[src/rtl/dcache_req_arbiter.sv]
// Arbitrates load and store requesters onto a single data-cache request port.
// A presented but ungranted request is locked until granted, dropped or flushed.
module dcache_req_arbiter #(
    parameter int ADDR_W  = 34,
    parameter int DATA_W  = 32,
    parameter int MAX_OUT = 2
) (
    input  logic                clk_i,
    input  logic                rst_ni,
    input  logic                flush_i,
    input  logic                ld_req_i,
    input  logic [ADDR_W-1:0]   ld_addr_i,
    input  logic [DATA_W/8-1:0] ld_be_i,
    output logic                ld_gnt_o,
    input  logic                st_req_i,
    input  logic [ADDR_W-1:0]   st_addr_i,
    input  logic [DATA_W-1:0]   st_wdata_i,
    input  logic [DATA_W/8-1:0] st_be_i,
    output logic                st_gnt_o,
    output logic                req_o,
    output logic [ADDR_W-1:0]   addr_o,
    output logic [DATA_W-1:0]   wdata_o,
    output logic [DATA_W/8-1:0] be_o,
    output logic                we_o,
    input  logic                gnt_i,
    input  logic                rvalid_i,
    input  logic [DATA_W-1:0]   rdata_i,
    output logic                ld_rvalid_o,
    output logic [DATA_W-1:0]   ld_rdata_o,
    output logic                st_done_o,
    output logic                idle_o,
    output logic                err_o,
    output logic [1:0]          state_o
);

    // Handshake: req_o stays high (locked) until gnt_i; a grant is a cycle with req_o && gnt_i.
    typedef enum logic [1:0] {
        IDLE    = 2'd0,
        LOCK_LD = 2'd1,
        LOCK_ST = 2'd2
    } state_t;

    localparam int CNT_W = $clog2(MAX_OUT + 1);

    state_t             state_q;
    logic               rr_q;
    logic [CNT_W-1:0]   cnt_q;
    logic               st_done_q;
    logic               err_q;

    logic               ld_elig;
    logic               sel_ld;
    logic               sel_st;
    logic               dropped;
    logic               rv_ok;

    always_comb begin
        sel_ld  = 1'b0;
        sel_st  = 1'b0;
        ld_elig = ld_req_i && (cnt_q < CNT_W'(MAX_OUT));
        case (state_q)
            IDLE: begin
                if (ld_elig && st_req_i) begin
                    sel_ld = !rr_q;
                    sel_st = rr_q;
                end else begin
                    sel_ld = ld_elig;
                    sel_st = st_req_i;
                end
            end
            LOCK_LD: sel_ld = ld_req_i;
            LOCK_ST: sel_st = st_req_i;
            default: ;
        endcase
    end

    always_comb begin
        req_o   = sel_ld || sel_st;
        addr_o  = '0;
        be_o    = '0;
        wdata_o = '0;
        we_o    = 1'b0;
        if (sel_ld) begin
            addr_o = ld_addr_i;
            be_o   = ld_be_i;
        end else if (sel_st) begin
            addr_o  = st_addr_i;
            be_o    = st_be_i;
            wdata_o = st_wdata_i;
            we_o    = 1'b1;
        end
    end

    assign ld_gnt_o    = gnt_i && sel_ld;
    assign st_gnt_o    = gnt_i && sel_st;
    assign ld_rvalid_o = rvalid_i;
    assign ld_rdata_o  = rdata_i;
    assign st_done_o   = st_done_q;
    assign err_o       = err_q;
    assign state_o     = state_q;
    assign idle_o      = (state_q == IDLE) && (cnt_q == '0) && !req_o;

    // A locked requester withdrawing is a protocol error unless a flush explains it.
    assign dropped = (state_q != IDLE) && !req_o;
    assign rv_ok   = rvalid_i && (cnt_q != '0);

    always_ff @(posedge clk_i) begin
        if (!rst_ni) begin
            state_q   <= IDLE;
            rr_q      <= 1'b0;
            cnt_q     <= '0;
            st_done_q <= 1'b0;
            err_q     <= 1'b0;
        end else begin
            st_done_q <= st_gnt_o;
            if (ld_gnt_o && !rv_ok) begin
                cnt_q <= cnt_q + CNT_W'(1);
            end else if (!ld_gnt_o && rv_ok) begin
                cnt_q <= cnt_q - CNT_W'(1);
            end
            if (ld_gnt_o) begin
                rr_q <= 1'b1;
            end else if (st_gnt_o) begin
                rr_q <= 1'b0;
            end
            if ((rvalid_i && (cnt_q == '0)) || (dropped && !flush_i)) begin
                err_q <= 1'b1;
            end
            if (flush_i || !req_o || gnt_i) begin
                state_q <= IDLE;
            end else if (sel_ld) begin
                state_q <= LOCK_LD;
            end else begin
                state_q <= LOCK_ST;
            end
        end
    end

endmodule
[config.mk]
export PLATFORM = asap7
export DESIGN_NAME = dcache_req_arbiter
export DESIGN_NICKNAME = d
export VERILOG_FILES = /design/src/rtl/dcache_req_arbiter.sv
export SDC_FILE = /design/constraint.sdc
export NUM_CORES = 1
export LEC_CHECK = 0
export ABC_AREA = 0
export BUFFER_PORTS_ARGS = -buffer_cell BUFx2_ASAP7_75t_R
export CORE_MARGIN = 0.75
export CORE_UTILIZATION = 31
export CORNER = WC
export DETAILED_ROUTE_END_ITERATION = 7
export GPL_ROUTABILITY_DRIVEN = 0
export PLACE_DENSITY = 0.82
export SLEW_MARGIN = 10
export SYNTH_ARGS = -nofsm -noshare
export SYNTH_HDL_FRONTEND = slang
export SYNTH_SLANG_ARGS = --single-unit
[constraint.sdc]
# times in ps, capacitances in fF
create_clock -name clk_i -period 430 [get_ports clk_i]
set_input_delay 21.5 -clock clk_i [delete_from_list [all_inputs] [get_ports clk_i]]
set_output_delay 21.5 -clock clk_i [all_outputs]
set_load 2 [all_outputs]
[asap7_excerpts/config.mk]
# Some lines of asap7/config.mk
# A value set with ?= is a default, which the design's own settings replace.
export DONT_USE_CELLS          = *x1p*_ASAP7* *xp*_ASAP7*
export DONT_USE_CELLS          += SDF* ICG*
export PLACE_DENSITY ?= 0.60
export MIN_ROUTING_LAYER       ?= M2
export MIN_CLK_ROUTING_LAYER   ?= M4
export MAX_ROUTING_LAYER       ?= M7
[asap7_excerpts/tech.lef]
# Some lines of asap7/lef/asap7_tech_1x_201209.lef
LAYER M1
  TYPE ROUTING ;
  DIRECTION VERTICAL ;
  PITCH 0.036 ;
  WIDTH 0.018 ;
END M1
LAYER M2
  TYPE ROUTING ;
  DIRECTION HORIZONTAL ;
  WIDTH 0.018 ;
  PITCH 0.045 0.036 ;
END M2
LAYER M3
  TYPE ROUTING ;
  DIRECTION VERTICAL ;
  PITCH 0.036 ;
  WIDTH 0.018 ;
END M3
LAYER M4
  TYPE ROUTING ;
  DIRECTION HORIZONTAL ;
  PITCH 0.048 ;
  WIDTH 0.024 ;
END M4
LAYER M5
  TYPE ROUTING ;
  DIRECTION VERTICAL ;
  PITCH 0.048 ;
  WIDTH 0.024 ;
END M5
LAYER M6
  TYPE ROUTING ;
  DIRECTION HORIZONTAL ;
  PITCH 0.064 ;
  WIDTH 0.032 ;
END M6
LAYER M7
  TYPE ROUTING ;
  DIRECTION VERTICAL ;
  PITCH 0.064 ;
  WIDTH 0.032 ;
  TYPE ROUTING ;
  DIRECTION VERTICAL ;
END M7
# Some lines of asap7/lef/asap7sc7p5t_28_R_1x_220121a.lef
SITE asap7sc7p5t
  CLASS CORE ;
  SIZE 0.054 BY 0.270 ;
END asap7sc7p5t
[asap7_excerpts/setRC.tcl]
# Some lines of asap7/setRC.tcl
# Resistance in kohm and capacitance in fF, per um of wire. Final timing uses extracted values instead.
set_layer_rc -layer M2 -resistance 4.62311E-02 -capacitance 1.84542E-01
set_layer_rc -layer M3 -resistance 3.63251E-02 -capacitance 1.53955E-01
set_layer_rc -layer M4 -resistance 2.03083E-02 -capacitance 1.89434E-01
set_layer_rc -layer M5 -resistance 1.93005E-02 -capacitance 1.71593E-01
set_layer_rc -layer M6 -resistance 1.18619E-02 -capacitance 1.76146E-01
set_layer_rc -layer M7 -resistance 1.25311E-02 -capacitance 1.47030E-01
set_wire_rc -signal -resistance 3.23151E-02 -capacitance 1.73323E-01
set_wire_rc -clock -resistance 5.13971E-02 -capacitance 1.44549E-01
[asap7_excerpts/cells.lib]
/* Parts of the Liberty data used for synthesis and timing (excerpt, values as in the source).
   Cells: for some kinds of gate, the type with the most total area after synthesis of the first
   run. It also covers part of the worst setup path after layout of the first run. Some of that
   path's arcs have their delay table, with only the index points near the path's slews and loads.
   All files have the units and conditions of the first. Other cells, attributes and tables are
   omitted. */
/* asap7/lib/NLDM/asap7sc7p5t_AO_RVT_SS_nldm_211120.lib.gz */
library (asap7sc7p5t_AO_RVT_SS_nldm_211120) {
  delay_model : table_lookup;
  capacitive_load_unit (1,ff);
  leakage_power_unit : "1pW";
  time_unit : "1ps";
  voltage_unit : "1V";
  nom_temperature : 100;
  nom_voltage : 0.63;
  operating_conditions (PVT_0P63V_100C) {
    process : 1;
    temperature : 100;
    voltage : 0.63;
  }
  lu_table_template (delay_template_7x7_x1) {
    variable_1 : input_net_transition;
    variable_2 : total_output_net_capacitance;
  }
  cell (AO32x1_ASAP7_75t_R) {
    area : 0.11664;
    leakage_power () {
      value : 1602.66;
    }
    pin (Y) {
      direction : output;
      function : "(A1 * A2 * A3) + (B1 * B2)";
    }
    pin (A1) {
      direction : input;
      capacitance : 0.466978;
      rise_capacitance : 0.464106;
      fall_capacitance : 0.466978;
    }
    pin (A2) {
      direction : input;
      capacitance : 0.382854;
      rise_capacitance : 0.382854;
      fall_capacitance : 0.380172;
    }
    pin (A3) {
      direction : input;
      capacitance : 0.431154;
      rise_capacitance : 0.431154;
      fall_capacitance : 0.427334;
    }
    pin (B1) {
      direction : input;
      capacitance : 0.415392;
      rise_capacitance : 0.415392;
      fall_capacitance : 0.415157;
    }
    pin (B2) {
      direction : input;
      capacitance : 0.373094;
      rise_capacitance : 0.373094;
      fall_capacitance : 0.368904;
    }
  }
  cell (AOI21x1_ASAP7_75t_R) {
    area : 0.11664;
    pin (Y) {
      direction : output;
      function : "(!A1 * !B) + (!A2 * !B)";
      timing () {
        related_pin : "A2";
        timing_sense : negative_unate;
        timing_type : combinational;
        cell_rise (delay_template_7x7_x1) {
          index_1 ("20, 40");
          index_2 ("2.88, 5.76");
          values ( \
            "32.6812, 50.951", \
            "37.7186, 55.9967" \
          );
        }
      }
    }
    pin (A1) {
      direction : input;
      capacitance : 1.02945;
      rise_capacitance : 1.02081;
      fall_capacitance : 1.02945;
    }
    pin (A2) {
      direction : input;
      capacitance : 0.885352;
      rise_capacitance : 0.885352;
      fall_capacitance : 0.883103;
    }
    pin (B) {
      direction : input;
      capacitance : 1.06635;
      rise_capacitance : 1.06635;
      fall_capacitance : 1.06424;
    }
  }
}
/* asap7/lib/NLDM/asap7sc7p5t_INVBUF_RVT_SS_nldm_220122.lib.gz */
library (asap7sc7p5t_INVBUF_RVT_SS_nldm_211120) {
  lu_table_template (delay_template_7x7_x1) {
    variable_1 : input_net_transition;
    variable_2 : total_output_net_capacitance;
  }
  cell (BUFx2_ASAP7_75t_R) {
    area : 0.0729;
    leakage_power () {
      value : 1885.9;
    }
    pin (Y) {
      direction : output;
      function : "A";
      timing () {
        related_pin : "A";
        timing_sense : positive_unate;
        timing_type : combinational;
        cell_rise (delay_template_7x7_x1) {
          index_1 ("40, 80");
          index_2 ("1.44, 2.88");
          values ( \
            "36.702, 41.9959", \
            "46.8935, 52.3365" \
          );
        }
        cell_fall (delay_template_7x7_x1) {
          index_1 ("40, 80");
          index_2 ("1.44, 2.88, 5.76");
          values ( \
            "39.9892, 44.6455, 52.5143", \
            "51.0861, 56.051, 64.2226" \
          );
        }
      }
    }
    pin (A) {
      direction : input;
      capacitance : 0.5065;
      rise_capacitance : 0.5065;
      fall_capacitance : 0.506375;
    }
  }
  cell (BUFx3_ASAP7_75t_R) {
    area : 0.08748;
    pin (Y) {
      direction : output;
      function : "A";
      timing () {
        related_pin : "A";
        timing_sense : positive_unate;
        timing_type : combinational;
        cell_rise (delay_template_7x7_x1) {
          index_1 ("40, 80, 160");
          index_2 ("2.88, 5.76");
          values ( \
            "37.6256, 44.2903", \
            "47.4832, 54.324", \
            "61.3566, 68.4197" \
          );
        }
      }
    }
    pin (A) {
      direction : input;
      capacitance : 0.587707;
      rise_capacitance : 0.587656;
      fall_capacitance : 0.587707;
    }
  }
  cell (INVx1_ASAP7_75t_R) {
    area : 0.04374;
    leakage_power () {
      value : 707.158;
    }
    pin (Y) {
      direction : output;
      function : "!A";
    }
    pin (A) {
      direction : input;
      capacitance : 0.578766;
      rise_capacitance : 0.578766;
      fall_capacitance : 0.578112;
    }
  }
}
/* asap7/lib/NLDM/asap7sc7p5t_SEQ_RVT_SS_nldm_220123.lib */
library (asap7sc7p5t_SEQ_RVT_SS_nldm_220123) {
  lu_table_template (delay_template_7x7) {
    variable_1 : input_net_transition;
    variable_2 : total_output_net_capacitance;
  }
  cell (DFFHQNx1_ASAP7_75t_R) {
    area : 0.2916;
    leakage_power () {
      value : 3148.24;
    }
    pin (QN) {
      direction : output;
      function : "IQN";
      timing () {
        related_pin : "CLK";
        timing_sense : non_unate;
        timing_type : rising_edge;
        cell_fall (delay_template_7x7) {
          index_1 ("20, 40");
          index_2 ("1.44, 2.88, 5.76");
          values ( \
            "82.6789, 95.7604, 114.813", \
            "89.5065, 102.591, 121.647" \
          );
        }
      }
    }
    pin (CLK) {
      direction : input;
      capacitance : 0.446638;
      rise_capacitance : 0.446567;
      fall_capacitance : 0.446638;
    }
    pin (D) {
      direction : input;
      capacitance : 0.524726;
      rise_capacitance : 0.524726;
      fall_capacitance : 0.518657;
    }
    ff (IQN,IQNN) {
      clocked_on : "CLK";
      next_state : "!D";
    }
  }
}
/* asap7/lib/NLDM/asap7sc7p5t_SIMPLE_RVT_SS_nldm_211120.lib.gz */
library (asap7sc7p5t_SIMPLE_RVT_SS_nldm_211120) {
  lu_table_template (delay_template_7x7_x1) {
    variable_1 : input_net_transition;
    variable_2 : total_output_net_capacitance;
  }
  cell (AND2x2_ASAP7_75t_R) {
    area : 0.08748;
    leakage_power () {
      value : 2258.46;
    }
    pin (Y) {
      direction : output;
      function : "(A * B)";
    }
    pin (A) {
      direction : input;
      capacitance : 0.447496;
      rise_capacitance : 0.447496;
      fall_capacitance : 0.437154;
    }
    pin (B) {
      direction : input;
      capacitance : 0.490388;
      rise_capacitance : 0.489888;
      fall_capacitance : 0.490388;
    }
  }
  cell (AND3x1_ASAP7_75t_R) {
    area : 0.08748;
    pin (Y) {
      direction : output;
      function : "(A * B * C)";
      timing () {
        related_pin : "C";
        timing_sense : positive_unate;
        timing_type : combinational;
        cell_rise (delay_template_7x7_x1) {
          index_1 ("10, 20, 40");
          index_2 ("1.44, 2.88");
          values ( \
            "41.2775, 51.5243", \
            "43.3285, 53.571", \
            "47.1267, 57.3482" \
          );
        }
      }
    }
    pin (A) {
      direction : input;
      capacitance : 0.548668;
      rise_capacitance : 0.547046;
      fall_capacitance : 0.548668;
    }
    pin (B) {
      direction : input;
      capacitance : 0.511133;
      rise_capacitance : 0.511133;
      fall_capacitance : 0.501984;
    }
    pin (C) {
      direction : input;
      capacitance : 0.510343;
      rise_capacitance : 0.510343;
      fall_capacitance : 0.499426;
    }
  }
}
# ---- Word-level counts from Yosys, hierarchy flattened
# Index checks and enable logic that the tools add are counted.
dict set report op_classes {
  addsub 2
  n_lt_le_gt_ge 1
  n_eq_ne 2
  muxes 17
  bitwise_logic 1
  n_reduce_logical 28
}
# op count
set op_table {}
lappend op_table {{$mux W34} 2}
lappend op_table {{$mux W32} 2}
lappend op_table {{$logic_and A1 B1 Y1} 12}
lappend op_table {{$mux W4} 2}
lappend op_table {{$reduce_bool A2 Y1} 4}
lappend op_table {{$mux W1} 6}
lappend op_table {{$mux W2} 3}
lappend op_table {{$logic_not A1 Y1} 5}
lappend op_table {{$logic_not A2 Y1} 2}
lappend op_table {{$logic_or A1 B1 Y1} 4}
lappend op_table {{$pmux W1 S2} 2}
lappend op_table {{$add A2 B1 Y2 const B} 1}
lappend op_table {{$eq A2 B1 Y1 const B} 1}
lappend op_table {{$eq A2 B2 Y1 const B} 1}
lappend op_table {{$lt A2 B2 Y1 const B} 1}
lappend op_table {{$reduce_or A2 Y1} 1}
lappend op_table {{$sub A2 B1 Y2 const B} 1}
lappend op_table {{$not A1 Y1} 1}
dict set report word_totals {
  regBits 7
  elab_cells 56
}

# ---- Depth between registers and ports, before layout
# Gate-level depths: netlist of the first run.
dict set report depth {
  ltp_word 10
  ltp_mapped 7
}

# ---- Least setup slack after synthesis of the first run
# No wires, ideal clock.
dict set report synth_timing {
  path_kind {flip-flop to output port}
  from {register state_q[1], in the netlist state_o[1]}
  to {output wdata_o[10]}
  arrival_time_ps 334.0
  setup_slack_ps 74.5
  path_stages_with_launch 6
  path_buffers 2
  cell_sequence {DFFHQNx1 NAND2x1 OA211x2 BUFx2 BUFx2 AND2x2}
}
dict set report synth_via {
  elab_chain_len 4
  word_cells_on_any_way 7
}
# item line
set synth_rtl {}
lappend synth_rtl {{start, declared} 45} ;# state_t state_q;
lappend synth_rtl {{start signal, assigned} 109} ;# state_q <= IDLE;
lappend synth_rtl {{start signal, assigned} 130} ;# state_q <= IDLE;
lappend synth_rtl {{start signal, assigned} 132} ;# state_q <= LOCK_LD;
lappend synth_rtl {{$eq A2 B2 Y1 / $logic_not A2 Y1 (equally long branches)} 61} ;# case (state_q)
lappend synth_rtl {{$pmux W1 S2} 61}
lappend synth_rtl {{$mux W32} 86} ;# end else if (sel_st) begin
lappend synth_rtl {{$mux W32 (*)} 83} ;# if (sel_ld) begin
lappend synth_rtl {{end, declared} 22} ;# output logic [DATA_W-1:0] wdata_o,
# Every way passes the cells marked *; elsewhere a longest branch is shown, timed or not.

# ---- Worst setup path after layout of the first run
dict set report layout_timing {
  from {register state_q[0], in the netlist state_o[0]}
  to {output ld_gnt_o}
}
dict set report layout_via {
  elab_chain_len 3
  word_cells_on_any_way 4
}
# item line
set layout_rtl {}
lappend layout_rtl {{$eq A2 B1 Y1 / $logic_not A2 Y1 (equally long branches)} 61}
lappend layout_rtl {{$pmux W1 S2 (*)} 61}
lappend layout_rtl {{$logic_and A1 B1 Y1 (*)} 94} ;# assign ld_gnt_o = gnt_i && sel_ld;
lappend layout_rtl {{end, declared} 14} ;# output logic ld_gnt_o,
# Marked as above.

# ---- Use of the excerpt's cells after synthesis of the first run
# lib_cell count total_area_um2
set synth_cell_usage {}
lappend synth_cell_usage {BUFx2 86 6.269}
lappend synth_cell_usage {AO32x1 38 4.432}
lappend synth_cell_usage {AND2x2 35 3.062}
lappend synth_cell_usage {DFFHQNx1 7 2.041}
lappend synth_cell_usage {AND3x1 6 0.525}
lappend synth_cell_usage {INVx1 8 0.350}
lappend synth_cell_usage {BUFx3 3 0.262}
lappend synth_cell_usage {AOI21x1 2 0.233}
lappend synth_cell_usage {{types not in the excerpt (17)} 29 3.208}
lappend synth_cell_usage {{all cells} 214 20.383}

# ---- Slew, load and delay along the final worst setup path of the first run
# With extracted wires. A load is pins plus wire; the timer also models wire resistance, so a delay can differ from the table's value at that load.
dict set report layout_path_start {
  path_kind {flip-flop to output port}
  launch_clk_at_ps 55.3
}
# lib_cell pins edge_in_out input_wire_delay_ps input_slew_ps fanout load_fF arc_delay_ps
set layout_arcs {}
lappend layout_arcs {DFFHQNx1 {CLK to QN} {rise to fall} 0.0 24.2 5 4.23 106.0}
lappend layout_arcs {BUFx2 {A to Y} {fall to fall} 0.2 70.2 4 2.78 52.9}
lappend layout_arcs {AOI21x1 {A2 to Y} {fall to rise} 0.1 23.4 4 4.38 42.9}
lappend layout_arcs {BUFx3 {A to Y} {rise to rise} 0.2 75.4 4 3.15 46.7}
lappend layout_arcs {AND3x1 {C to Y} {rise to rise} 0.5 23.9 3 2.26 49.8}
lappend layout_arcs {BUFx2 {A to Y} {rise to rise} 0.1 43.5 1 2.11 40.0}
dict set report layout_capture {
  arrival_time_ps 394.9
  t_required_ps 408.5
  setup_slack_ps 13.6
}

==> results of run 1 <==
-- logic make-up after synthesis --
logic type	share of synthesized area, %
AND/OR/NAND/NOR	23.5
flip-flops	10.0
AO/OA/AOI/OAI	31.0
buffers and inverters	35.6
-- registers in the layout, summed over array words and instances, names as in the netlist --
register / count
cnt_q: 2
err_o: 1
rr_q: 1
st_done_o: 1
state_o: 2
-- stage by stage --
stage	hold WS [ps]	utilization [%]	setup slack [ps]	instance area, sq um
after floorplan	24.4	-	74.5	20.4
after global placement	43.0	47.0	53.2	29.8
after detailed placement	43.0	47.0	45.0	29.8
after CTS	4.03	47.7	2.16	30.3
after global routing	2.04	48.7	-1.51	30.9
final	5.58	48.7	13.6	30.9
-- synth_stat cells --
cell type,instances
OR3x1,1
BUFx6f,2
OR5x1,1
NAND2x1,3
OAI21x1,2
AND3x1,6
AOI211x1,1
AO32x1,38
BUFx3,3
INVx3,1
AOI21x1,2
AO21x1,4
OR3x2,1
AND2x2,35
INVx1,8
OR4x1,1
BUFx2,86
OA211x2,3
NOR2x1,2
AO31x2,1
AND4x1,1
NAND3x1,1
OR2x2,1
DFFHQNx1,7
OA21x2,3
-- report_power, final --
group,internal (mW),switching [mW]
sequential,0.0160,0.000649
combinational,0.0341,0.0268
clock,0.00729,0.00606
total,0.0574,0.0335
-- final cells by class --
| type | instances | area (sq um) | area share (%) |
|---|---|---|---|
| multi-input combinational | 108 | 11.2 | 36.4 |
| sequential | 7 | 2.04 | 6.61 |
| timing repair buffer | 204 | 15.2 | 49.2 |
| inverter | 9 | 0.423 | 1.37 |
| clock buffer | 4 | 0.292 | 0.944 |
| tap | 58 | 1.69 | 5.48 |
-- final timing paths --
check	to	slack, ps	from
setup reg to reg	cnt_q[1]	68	state_o[0]
hold / removal	state_o[1]	6	rst_ni
hold reg to reg	err_o	128	err_o
setup / recovery	ld_gnt_o	14	state_o[0]
-- per-layer routing --
| layer | vias to the layer above | routed length [um] | track usage [%] |
|---|---|---|---|
| M5 | 20 | 91 | 6.21 |
| M1 | 930 | - | - |
| M6 | 0 | 4 | 0.742 |
| M3 | 281 | 289 | 15.6 |
| M7 | - | 0 | 0 |
| M2 | 1156 | 224 | 14.7 |
| M4 | 139 | 146 | 5.66 |
-- critical path: cells and delay by family, from the launching register on --
family / cells / cell delay (ps)
simple gates: 1 / 50
flops: 1 / 106
buf+inv: 3 / 140
compound gates: 1 / 43
-- repair_timing --
action / 4_1_cts / 5_1_grt
cloned: 0 / 2
endpoints found under the setup margin: 68 / 39
pin swaps: 0 / 2
setup buffers: 2 / 3
hold buffers: 0 / 0
hold endpoints to repair: 0 / 0
gates resized for setup: 1 / 7
==> impl_metrics.tcl, run 1 <==
set metrics [dict create \
    nets 480 \
    areaGrowthSynthToFinish_pct 51.5 \
    postRouteAntennaNets 0 \
    numClockSinks 7 \
    timing.critical_path.cells "BUFx2 -> AOI21x1 -> BUFx3 -> AND3x1 -> BUFx2" \
    starting_utilization_of_the_core_area_pct 32.1 \
    floorplan.core_area_sq_um 63.4 \
    postSynthRegisterBits 7 \
    worst_path_required_ps 409 \
    grt_first_pass_wirelength_mm 1.03 \
    max_slew.worst_pin.slew_ps 109 \
    clk_transition_reported_paths_ps 25 \
    design.portCount 259 \
    netlist_instances 214 \
    worst-endpoint-arrival_ps 395 \
    synth.yosys.warnings 1 \
    ys_types 25 \
    vias_per_cell 6.48 \
    dieArea_sq_um 92.3 \
    drcViolationCount 0 \
    detailedPlacementHpwl_um 589 \
    clk_latency_ps 56 \
    die_y_um 9.61 \
    mappedNetlistArea_sq_um 20.4 \
    totalWireLength_um 756 \
    die-width_um 9.61 \
    setup-violations-final 0 \
    cts.path.max_buffers 2 \
    leakage_nw 411 \
    clock_skew_ps 3.24 \
    synth_area_per_cell_sq_um 0.0952 \
    numPortBuffers 194 \
    average_wire_length_per_cell_after_detail_routing_um 1.94 \
    tritoncts.num_buffers 3 \
    htreeDepth 1 \
    antenna_cells 0 \
    instances_no_fill 390 \
    place_inst 379 \
    min_delay_path_depth 2 \
    timing.critical_path.from_type "register" \
    yosysSeqAreaShare_pct 10.0 \
    synthTopCellsByArea "BUFx2 (31%), AO32x1 (22%), AND2x2 (15%), DFFHQNx1 (10%), AND3x1 (2.6%)" \
    detailroute.via_count 2526 \
    max-cap-violations 0 \
    status "finished clean" \
    report.final.slew_viol_count 0 \
    via_count_of_the_first_global_routing_pass 2469 \
    max-slew-margin-rel_pct 65.9 \
    cts_tree "done" \
    power_per_cell_area_mw_per_mm2 2960 \
    fmax_mhz 2400 \
    vdd_drop_max_uv 651 \
    floorplan.rows 29 \
    cpPeakStageDelay_ps 106 \
    final_hold_viol_count 0 \
    syn-num-nets 361 \
    hp-class "primary input to register" \
    globalRoute.totalOverflow 0 \
    post_route_cells_drive_above_1_share_pct 76.5 \
    grt_max_degree 48 \
    worst-setup-path-type "register to primary output" \
    ff2ff_path_depth 5 \
    synthDominantCellAreaShare_pct 30.8 \
    mostFrequentLayoutCell "BUFx2" \
    cpMaxStageDelayCell "DFFHQNx1" \
    finalCriticalPeriod_ps 416 \
    root_buffer "BUFx2" \
    dr_pass1_iterations 3 \
    crit_path_frequent_cell "BUFx2" \
    report.power.total_mw 0.0913 \
    critical_path_peak_fanout 5 \
    layout.filler_cells 324 \
    drt_iter0_drcs 69 \
    most_frequent_cells_in_the_layout "BUFx2 (203), AO32x1 (38), AND2x2 (35)" \
    setup_tns_final_ps 0 \
    final_min_period_over_clock_period_pct 96.8 \
    synthDominantAreaCellType "BUFx2" \
    endpoint_kind "primary output" \
    global_route.usage.total_pct 8.58 \
]
Note: power is estimated with default switching activity, not from simulation.
==> inputs of run 2 (changes only) <==
--- a/config.mk
+++ b/config.mk
@@ -8,11 +8,11 @@
 export ABC_AREA = 0
 export BUFFER_PORTS_ARGS = -buffer_cell BUFx2_ASAP7_75t_R
 export CORE_MARGIN = 0.75
-export CORE_UTILIZATION = 31
+export CORE_UTILIZATION = 33
 export CORNER = WC
 export DETAILED_ROUTE_END_ITERATION = 7
 export GPL_ROUTABILITY_DRIVEN = 0
-export PLACE_DENSITY = 0.82
+export PLACE_DENSITY = 0.86
 export SLEW_MARGIN = 10
 export SYNTH_ARGS = -nofsm -noshare
 export SYNTH_HDL_FRONTEND = slang
==> constraint.sdc (replaced) <==
# times in ps, capacitances in fF
create_clock -name clk_i -period 485 [get_ports clk_i]
set_input_delay 24.25 -clock clk_i [delete_from_list [all_inputs] [get_ports clk_i]]
set_output_delay 24.25 -clock clk_i [all_outputs]
set_load 2 [all_outputs]
==> impl_metrics.tcl, run 2 (synthesized netlist as in run 1, its figures left out) <==
set metrics [dict create \
    timing.critical_path.cells "INVx1 -> AOI21x1 -> BUFx3 -> AO32x1 -> BUFx2" \
    groute.layer.m2.usage_pct 15.4 \
    most_frequent_cells_in_the_layout "BUFx2 (199), AO32x1 (38), AND2x2 (35)" \
    cts_hold_repair.buffers 0 \
    power_per_cell_area_mw_per_mm2 2630 \
    cts.path.max_buffers 2 \
    drt_iter0_drcs 52 \
    dr_pass1_iterations 4 \
    status "finished clean" \
    max-slew-margin-rel_pct 39.6 \
    numClockSinks 7 \
    die_y_um 9.36 \
    min_delay_path_depth 2 \
    tritoncts.num_buffers 3 \
    max_slew.worst_pin.slew_ps 193 \
    postRouteAntennaNets 0 \
    global_route.usage.total_pct 8.93 \
    area_after_detailed_placement_sq_um 29.7 \
    clock_skew_ps 3.77 \
    setup_tns_final_ps 0 \
    vdd_drop_max_uv 693 \
    path_buf_inv 3 \
    report.final.slew_viol_count 0 \
    final_cell_area_sq_um 30.0 \
    post_route_cells_drive_above_1_share_pct 76.0 \
    setup_slack_ps 18.9 \
    grt_first_pass_wirelength_mm 1.05 \
    fmax_mhz 2150 \
    detailroute.via_count 2475 \
    finalCriticalPeriod_ps 466 \
    detailedPlacementHpwl_um 577 \
    max-cap-violations 0 \
    hp-class "primary input to register" \
    cp_depth 5 \
    floorplan.rows 28 \
    leakage_nw 395 \
    postLayoutCoreUtil_pct 50.7 \
    average_wire_length_per_cell_after_detail_routing_um 1.77 \
    cpPeakStageDelay_ps 117 \
    dieArea_sq_um 87.6 \
    final_min_period_over_clock_period_pct 96.1 \
    htreeDepth 1 \
    starting_utilization_of_the_core_area_pct 34.4 \
    worst_path_required_ps 461 \
    clk_latency_ps 55 \
    clk_transition_reported_paths_ps 24 \
    final_hold_viol_count 0 \
    worst-endpoint-arrival_ps 442 \
    vias_per_cell 6.50 \
    numPortBuffers 194 \
    endpoint_kind "primary output" \
    globalRoute.totalOverflow 0 \
    nets 473 \
    dp_slack_ps 77.9 \
    grt.m4_usage_pct 7.41 \
    hold_ws_ps 7.15 \
    root_buffer "BUFx2" \
    drcViolationCount 0 \
    setup-violations-final 0 \
    design.portCount 259 \
    timing.critical_path.from_type "register" \
    cts_tree "done" \
    antenna_cells 0 \
    layer_with_the_highest_usage_after_global_routing "M3" \
    ff2ff_path_depth 5 \
    critical_path_peak_fanout 26 \
    cpMaxStageDelayCell "DFFHQNx1" \
    worst-setup-path-type "register to primary output" \
    grt_max_degree 45 \
    global_route.usage.m3_pct 16.4 \
    areaGrowthSynthToFinish_pct 47.1 \
    layout.filler_cells 306 \
    mostFrequentLayoutCell "BUFx2" \
    totalWireLength_um 673 \
    unrepaired_setup_endpoints_after_global_routing "no" \
    cp_top_family "buffers and inverters" \
    via_count_of_the_first_global_routing_pass 2454 \
    floorplan.core_area_sq_um 59.2 \
    die-width_um 9.36 \
]
run 2: changes by cell type in the layout (fill, tap and decap cells not counted), sizes merged:
cell	delta
OR3	-1
BUF	-6
run 2: area by class of cell:
type	count	area, sq um	area share (%)
Clock buffer	4	0.292	0.972
Inverter	9	0.423	1.41
Multi-Input combinational cell	107	11.1	37.0
Sequential cell	7	2.04	6.81
Tap cell	56	1.63	5.44
Timing Repair Buffer	198	14.5	48.4
run 2: per-stage QoR:
step,power (mW),std cells
3_3_place_gp,0.0674,377
6_report,0.0788,381
2_1_floorplan,0.0550,214
3_5_place_dp,0.0678,377
5_1_grt,0.0819,381
4_1_cts,0.0790,381
run 2: final timing paths:
check | start | to | slack [ps]
max | cnt_q[1] | addr_o[29] | 19
min | rst_ni | state_o[0] | 7
max reg2reg | cnt_q[1] | state_o[0] | 85
min reg2reg | rr_q | rr_q | 124
run 2: power breakdown:
group          total (mW)  switching (mW)  internal [mW]  leakage [nW]
Clock              0.0114         0.00495        0.00645          3.77
Combinational      0.0525          0.0230         0.0291           372
Sequential         0.0149        0.000646         0.0142          18.7
run 2: what timing repair did:
action                                 in CTS  in global routing
endpoints found under the hold margin       0                  0
setup endpoints to repair                   0                 13
setup buffers                               0                  0
resized for setup                           0                  2
run 2: layer usage:
metal	wire, um	up-vias
M1	-	914
M2	175	1113
M3	273	298
M4	153	128
M5	66	18
M6	5	4
M7	0	-
==> inputs of run 3 (changes only) <==
--- a/config.mk
+++ b/config.mk
@@ -12,7 +12,8 @@
 export CORNER = WC
 export DETAILED_ROUTE_END_ITERATION = 7
 export GPL_ROUTABILITY_DRIVEN = 0
-export PLACE_DENSITY = 0.86
+export HOLD_SLACK_MARGIN = 15.0
+export PLACE_DENSITY_LB_ADDON = 0.12
 export SLEW_MARGIN = 10
 export SYNTH_ARGS = -nofsm -noshare
 export SYNTH_HDL_FRONTEND = slang
==> impl_metrics.tcl, run 3 (synthesized netlist as in run 1, its figures left out) <==
set metrics [dict create \
    status "finished clean" \
    leakage_nw 406 \
    endpoint "addr_o[2]" \
    finalCriticalPeriod_ps 463 \
    cp_top_family "compound AO/OA/AOI/OAI gates" \
    max-cap-violations 0 \
    detailroute.via_count 2470 \
    worst-setup-path-type "register to primary output" \
    r2r_setup_slack_ps 94 \
    most_frequent_cells_in_the_layout "BUFx2 (205), AO32x1 (38), AND2x2 (35)" \
    timing.critical_path.from_type "register" \
    drcViolationCount 0 \
    area_after_detailed_placement_sq_um 29.8 \
    cts_tree "done" \
    antenna_cells 0 \
    final_cell_area_sq_um 30.5 \
    totalWireLength_um 692 \
    clk_latency_ps 56 \
    die_y_um 9.36 \
    post_route_cells_drive_above_1_share_pct 76.4 \
    critical_path.startpoint "state_o[1]" \
    worst-endpoint-arrival_ps 439 \
    design.portCount 259 \
    cts.path.max_buffers 2 \
    hold_start "gnt_i" \
    critical_path_peak_fanout 29 \
    tritoncts.num_buffers 3 \
    numPortBuffers 194 \
    worst_path_required_ps 461 \
    drt_iter0_drcs 52 \
    endpoint_kind "primary output" \
    grt_max_degree 44 \
    layout.filler_cells 337 \
    floorplan.core_area_sq_um 59.2 \
    hp-class "primary input to register" \
    unrepaired_setup_endpoints_after_global_routing "no" \
    max_slew.worst_pin.slew_ps 192 \
    vias_per_cell 6.38 \
    dr_pass1_iterations 2 \
    cpMaxStageDelayCell "DFFHQNx1" \
    setup_tns_final_ps 0 \
    root_buffer "BUFx2" \
    cpPeakStageDelay_ps 104 \
    average_wire_length_per_cell_after_detail_routing_um 1.79 \
    postRouteAntennaNets 0 \
    mostFrequentLayoutCell "BUFx2" \
    max-slew-margin-rel_pct 40.1 \
    final_hold_viol_count 0 \
    timing.critical_path.cells "NAND2x1 -> OA211x2 -> BUFx5 -> AO32x1 -> BUFx2" \
    path_buf_inv 2 \
    floorplan.rows 28 \
    r2r_start "cnt_q[1]" \
    detailedPlacementHpwl_um 558 \
    clock_skew_ps 2.69 \
    fmax_mhz 2160 \
    report.power.total_mw 0.0801 \
    numClockSinks 7 \
    dieArea_sq_um 87.6 \
    starting_utilization_of_the_core_area_pct 34.4 \
    clk_transition_reported_paths_ps 25 \
    vdd_drop_max_uv 585 \
    power_per_cell_area_mw_per_mm2 2620 \
    grt_first_pass_wirelength_mm 1.04 \
    cp_depth 5 \
    final_min_period_over_clock_period_pct 95.5 \
    areaGrowthSynthToFinish_pct 49.9 \
    nets 479 \
    report.final.slew_viol_count 0 \
    globalRoute.totalOverflow 0 \
    htreeDepth 1 \
    global_route.usage.total_pct 8.93 \
    setup-violations-final 0 \
    via_count_of_the_first_global_routing_pass 2381 \
    ff2ff_path_depth 5 \
    r2r-end "state_o[0]" \
    die-width_um 9.36 \
]
-- run 3: worst min path at each step --
stage / to / slack [ps] / cells past startpoint
2_1_floorplan: cnt_q[0] / 27 / 1
3_3_place_gp: ld_rdata_o[11] / 49 / 0
3_5_place_dp: ld_rdata_o[11] / 49 / 0
4_1_cts: st_done_o / 15 / 2
5_1_grt: st_done_o / 16 / 2
6_report: st_done_o / 16 / 2
-- run 3: power by group --
group          total (mW)  switching [mW]  internal (mW)
clock network      0.0118         0.00538        0.00646
registers          0.0148        0.000557         0.0142
logic              0.0534          0.0232         0.0299
-- run 3: layout make-up --
cell class / instances / area [sq um] / area share [%]
Timing Repair Buffer: 204 / 15.1 / 49.3
Multi-Input combinational cell: 107 / 11.1 / 36.3
Sequential cell: 7 / 2.04 / 6.68
Tap cell: 56 / 1.63 / 5.35
Inverter: 9 / 0.423 / 1.38
Clock buffer: 4 / 0.292 / 0.955
-- run 3: layer usage --
metal / vias up / GRT usage [%] / wire (um)
M1: 926 / - / -
M2: 1128 / 18.5 / 230
M3: 266 / 14.6 / 250
M4: 132 / 5.63 / 129
M5: 18 / 5.11 / 77
M6: 0 / 0.767 / 3
M7: - / 0 / 0
-- run 3: timing repair --
item / 4_1_cts / 5_1_grt
hold endpoints to repair: 6 / 0
hold buffers: 3 / 0
gates resized for setup: 0 / 0
endpoints found under the setup margin: 0 / 27
setup buffers: 0 / 3
-- run 3: stage by stage --
stage,util (%),setup slack [ps],hold WS (ps),cells
global placement,50.4,79.8,48.5,377
finish,51.6,21.6,15.7,387
CTS,51.2,10.8,15.3,384
floorplan,-,127,27.1,214
detailed placement,50.4,75.7,48.5,377
global route,51.6,3.45,15.7,387
